--- src/rtl/screen_scanout.sv ---
// Hack 512x256 monochrome screen to 3-bit VGA colour. Three-clock pipeline:
// address/window decode, RAM read, colour select; syncs ride alongside.
module screen_scanout #(
  parameter int   X_OFF     = 64,
  parameter int   Y_OFF     = 112,
  parameter logic SYNC_IDLE = 1'b1
) (
  input  logic        clk50,
  input  logic        rst_n,
  input  logic [9:0]  counter_x,
  input  logic [9:0]  counter_y,
  input  logic        in_display_area,
  input  logic        hsync_in,
  input  logic        vsync_in,
  input  logic [2:0]  fg_color,
  input  logic [2:0]  bg_color,
  input  logic [2:0]  border_color,
  input  logic        enable,
  output logic [12:0] scr_addr,
  output logic        scr_rd_en,
  input  logic [15:0] scr_data,
  output logic [2:0]  pix,
  output logic        hsync_out,
  output logic        vsync_out,
  output logic        frame_start
);

  localparam logic [10:0] X_LO = 11'(X_OFF);
  localparam logic [10:0] X_HI = 11'(X_OFF + 511);
  localparam logic [10:0] Y_LO = 11'(Y_OFF);
  localparam logic [10:0] Y_HI = 11'(Y_OFF + 255);

  logic [10:0] cx, cy;
  logic        in_win, at_origin;
  logic [8:0]  x_rel;
  logic [7:0]  y_rel;

  // index 0 = stage 1, index 1 = stage 2
  logic [1:0]       de_pipe, win_pipe, hs_pipe, vs_pipe;
  logic [1:0][3:0]  bit_pipe;

  logic [2:0] fg_sh, bg_sh, border_sh;
  logic       en_sh;
  logic [2:0] pix_next;

  assign cx        = {1'b0, counter_x};
  assign cy        = {1'b0, counter_y};
  assign in_win    = in_display_area && (cx >= X_LO) && (cx <= X_HI)
                                     && (cy >= Y_LO) && (cy <= Y_HI);
  assign x_rel     = 9'(counter_x - 10'(X_OFF));
  assign y_rel     = 8'(counter_y - 10'(Y_OFF));
  assign at_origin = (counter_x == 10'd0) && (counter_y == 10'd0);

  // bit 0 of a word is the leftmost pixel, so the column nibble indexes directly
  always_comb begin
    pix_next = 3'b000;
    if (!de_pipe[1])                   pix_next = 3'b000;
    else if (!win_pipe[1])             pix_next = border_sh;
    else if (!en_sh)                   pix_next = bg_sh;
    else if (scr_data[bit_pipe[1]])    pix_next = fg_sh;
    else                               pix_next = bg_sh;
  end

  always_ff @(posedge clk50) begin
    if (!rst_n) begin
      scr_addr    <= '0;
      scr_rd_en   <= 1'b0;
      de_pipe     <= '0;
      win_pipe    <= '0;
      hs_pipe     <= {2{SYNC_IDLE}};
      vs_pipe     <= {2{SYNC_IDLE}};
      bit_pipe    <= '0;
      pix         <= 3'b000;
      hsync_out   <= SYNC_IDLE;
      vsync_out   <= SYNC_IDLE;
      frame_start <= 1'b0;
      fg_sh       <= 3'b111;
      bg_sh       <= 3'b000;
      border_sh   <= 3'b000;
      en_sh       <= 1'b0;
    end else begin
      scr_rd_en <= in_win;
      if (in_win) scr_addr <= {y_rel, x_rel[8:4]};
      de_pipe   <= {de_pipe[0], in_display_area};
      win_pipe  <= {win_pipe[0], in_win};
      hs_pipe   <= {hs_pipe[0], hsync_in};
      vs_pipe   <= {vs_pipe[0], vsync_in};
      bit_pipe  <= {bit_pipe[0], x_rel[3:0]};

      pix       <= pix_next;
      hsync_out <= hs_pipe[1];
      vsync_out <= vs_pipe[1];

      // colours/enable are latched once per frame so mid-frame writes never tear
      frame_start <= at_origin;
      if (at_origin) begin
        fg_sh     <= fg_color;
        bg_sh     <= bg_color;
        border_sh <= border_color;
        en_sh     <= enable;
      end
    end
  end

endmodule

--- config.mk ---
export PLATFORM = ihp-sg13g2
export DESIGN_NAME = screen_scanout
export DESIGN_NICKNAME = d
export VERILOG_FILES = /design/src/rtl/screen_scanout.sv
export SDC_FILE = /design/constraint.sdc
export NUM_CORES = 1
export LEC_CHECK = 0
export BUFFER_PORTS_ARGS = -buffer_cell sg13g2_buf_2
export CORE_ASPECT_RATIO = 1.5
export CORE_UTILIZATION = 46
export DETAILED_ROUTE_END_ITERATION = 7
export PLACE_DENSITY = 0.77
export SLEW_MARGIN = 20
export SYNTH_ARGS = -nofsm -noshare
export SYNTH_HDL_FRONTEND = slang
export SYNTH_SLANG_ARGS = --single-unit
--- constraint.sdc ---
create_clock -name clk50 -period 0.99 [get_ports clk50]
set_input_delay 0.198 -clock clk50 [delete_from_list [all_inputs] [get_ports clk50]]
set_output_delay 0.198 -clock clk50 [all_outputs]
set_load 0.03 [all_outputs]
==> flow_summary.json <==
{
  "run_status": "finished, violations left",
  "failed_checks": "setup timing",
  "synth_largest_area_cell": "sg13g2_dfrbpq_1",
  "p_leak_nw": 183,
  "peakVddDrop_mv": 5.18,
  "totalWireLength_mm": 7.07,
  "cts-htree-levels": 3,
  "cts-hold-fix-buffers": 0,
  "top_level_ports": 71,
  "all_layer_global_routing_usage_pct": 6.35,
  "routed-via-count": 1643,
  "first_pass_grt_wire_length_mm": 11.0,
  "finalWeightedCongestion": 0.549,
  "post-synth-top-area-fraction_pct": 58.8,
  "holdPathStages": 2,
  "drc": 0,
  "finalInstanceArea_um2": 5310,
  "fin_setup_tns_ns": -0.272,
  "rsz0062_at_grt": "true",
  "num-nets-final": 403,
  "number_of_global_route_vias_before_repair": 1765,
  "most-common-layout-cells": "74 x sg13g2_buf_2, 45 x sg13g2_tiehi, 44 x sg13g2_dfrbpq_1, 29 x sg13g2_nand2b_1, 23 x sg13g2_buf_1",
  "power.density_cell_area_nw_per_um2": 655,
  "worstPathArrival_ns": 1.15,
  "fin_skew_ns": 0.00345,
  "worstRegToRegCells": 5,
  "post_drt_via_cell_ratio": 4.65,
  "synth_compound_gate_area_share_pct": 4.84,
  "synth_comb_area_leader": "simple AND/OR/NAND/NOR gates",
  "cts.root.buffer_cell": "sg13g2_buf_4",
  "final_layout_size_suffix_gt1_share_pct": 31.4,
  "antenna_violations_before_repair": 0,
  "muxShareOfSynthArea_pct": 4.94,
  "drv.max_cap_violation_count": 0,
  "postSynthRegisterBits": 45,
  "clk_path_buf_depth": 2,
  "yosys-top-cells-area": "sg13g2_dfrbpq_1 59%, sg13g2_nand2b_1 7.0%, sg13g2_and2_1 4.8%",
  "max_fanout_violation_count": 0,
  "floorplan.die.width_um": 109,
  "insertion_delay_ns": 0.23,
  "critical_path.startpoint_type": "input pin",
  "detail_route.wl_per_cell_um": 20.0,
  "worst_setup_hold_path_clk_slew_ns": 0.04,
  "tritoncts_sinks": 45,
  "yosysSeqAreaShare_pct": 58.8,
  "finalWorstSetupSlack_ns": -0.0617,
  "chip_height_um": 146,
  "worst_hold_path_type": "input pin to register",
  "postRouteAntennaNets": 0,
  "initial_core_util_pct": 48.5,
  "layout_worst_path_cycle_share_pct": 106,
  "synthesis.area_um2": 3750,
  "dpl.cell_count": 338,
  "placeableCoreArea_um2": 7720,
  "worstPathMaxFanout": 6,
  "syn_inst": 199,
  "detailedRoute.firstIterationViolations": 94,
  "dieArea_um2": 15800,
  "yosys_warnings": 1,
  "cts_tree": "done",
  "cell_area_placed_um2": 4930,
  "report.final.slew_viol_count": 0,
  "area_delta_synth_final_pct": 41.8,
  "maxClockFrequency_ghz": 0.951,
  "timing.final.crit_period_ns": 1.05,
  "num_rows": 28,
  "first_pass_iters": 4,
  "insertedDiodeCount": 0,
  "hold_violations": 0,
  "globalRoute.totalOverflow": 0,
  "timing_worst_slew_pin_value_ns": 0.210,
  "synthesis.area_per_instance_um2": 18.8,
  "grt_max_degree": 9,
  "dpl_ws_ns": -0.294,
  "layout.cells.most_common": "sg13g2_buf_2",
  "crit_path_end_kind": "register",
  "post_synth_and_or_nand_nor_area_fraction_pct": 26.8,
  "io_buffers": 70,
  "cts_buffers": 9,
  "max_slew_margin_pct": 91.6,
  "synth.distinct_cells": 28,
  "dp.final_hpwl_mm": 5.74,
  "instances_no_fill": 353,
  "taps": 0,
  "synth_xor_xnor_area_share_pct": 1.94,
  "cp.required_ns": 1.09,
  "setup_viol": 15,
  "post-layout-total-power_mw": 3.48,
  "worstSetupPathType": "input pin to register"
}
[what timing repair did]
item | 4_1_cts | 5_1_grt
setup buffers | 2 | 1
pin swaps | 2 | 14
gates resized for setup | 9 | 19
gates cloned | 0 | 0
setup endpoints to repair | 14 | 25
[power breakdown]
group	switching [mW]	internal, mW
registers	0.0122	2.46
logic	0.128	0.152
clock network	0.383	0.343
total	0.523	2.96
[cell usage after synthesis, drive strengths merged]
master / instances
a21oi: 15
and2: 20
and3: 1
and4: 2
buf: 9
dfrbpq: 45
inv: 2
mux2: 6
mux4: 2
nand2: 20
nand2b: 29
nand3: 7
nand4: 4
nor2: 4
nor2b: 5
nor3: 7
nor4: 6
o21ai: 5
or2: 2
or3: 1
or4: 1
tiehi: 1
xnor2: 4
xor2: 1
[worst max-delay path, stage by stage]
cell and delay [ns]:
sg13g2_buf_16 0.06, sg13g2_nor3_2 0.16, sg13g2_xnor2_1 0.13, sg13g2_nand4_1 0.19, sg13g2_buf_4 0.15, sg13g2_buf_2 0.08
sg13g2_or2_1 0.12, sg13g2_a21oi_2 0.06
[state kept, by name, indices dropped and copies added (netlist names), 2 cells and up]
register,count
border_sh,3
de_pipe,2
scr_addr,13
bg_sh,3
hs_pipe,2
fg_sh,3
win_pipe,2
pix,3
vs_pipe,2
bit_pipe,8
[kinds of logic (layout without fill, tap and decap cells)]
| group | Yosys count | count (layout) |
|---|---|---|
| AO/OA/AOI/OAI | 20 | 20 |
| AND/OR/NAND/NOR | 109 | 109 |
| buffers and inverters | 11 | 121 |
| multiplexers | 8 | 8 |
| XOR/XNOR | 5 | 5 |
| other | 1 | 45 |
| flip-flops | 45 | 45 |
[layout make-up]
type                            count  area (um2)
Tie cell                           45         327
Multi-Input combinational cell    142        1530
Sequential cell                    45        2210
Clock inverter                      3        16.3
Fill cell                         380        2410
Inverter                            2        10.9
Timing Repair Buffer              107        1090
Clock buffer                        9         131
[final timing paths]
check	end	slack (ns)	from
setup / recovery	scr_addr[9]	-0.06	counter_x[7]
hold / removal	bit_pipe[0]	0.12	counter_x[0]
setup reg to reg	pix[2]	-0.03	bit_pipe[4]
hold reg to reg	bit_pipe[7]	0.27	bit_pipe[3]
[per-stage QoR]
step                      hold WS [ns]  util [%]
after CTS                        0.112      67.0
after global routing            0.0936      68.8
after detailed placement         0.254      63.8
final                            0.123      68.8
after global placement           0.251      63.8
after floorplan                  0.249         -
[routing by layer]
| layer | vias up | part of all wire [%] | wire length, um | track usage [%] |
|---|---|---|---|---|
| Metal1 | 971 | - | - | - |
| Metal4 | 0 | 0.62 | 44 | 0 |
| Metal5 | - | 0 | 0 | 0 |
| Metal3 | 12 | 37 | 2640 | 9.02 |
| Metal2 | 660 | 62 | 4380 | 17.5 |
No activity file was read; power rests on OpenSTA's default activity.
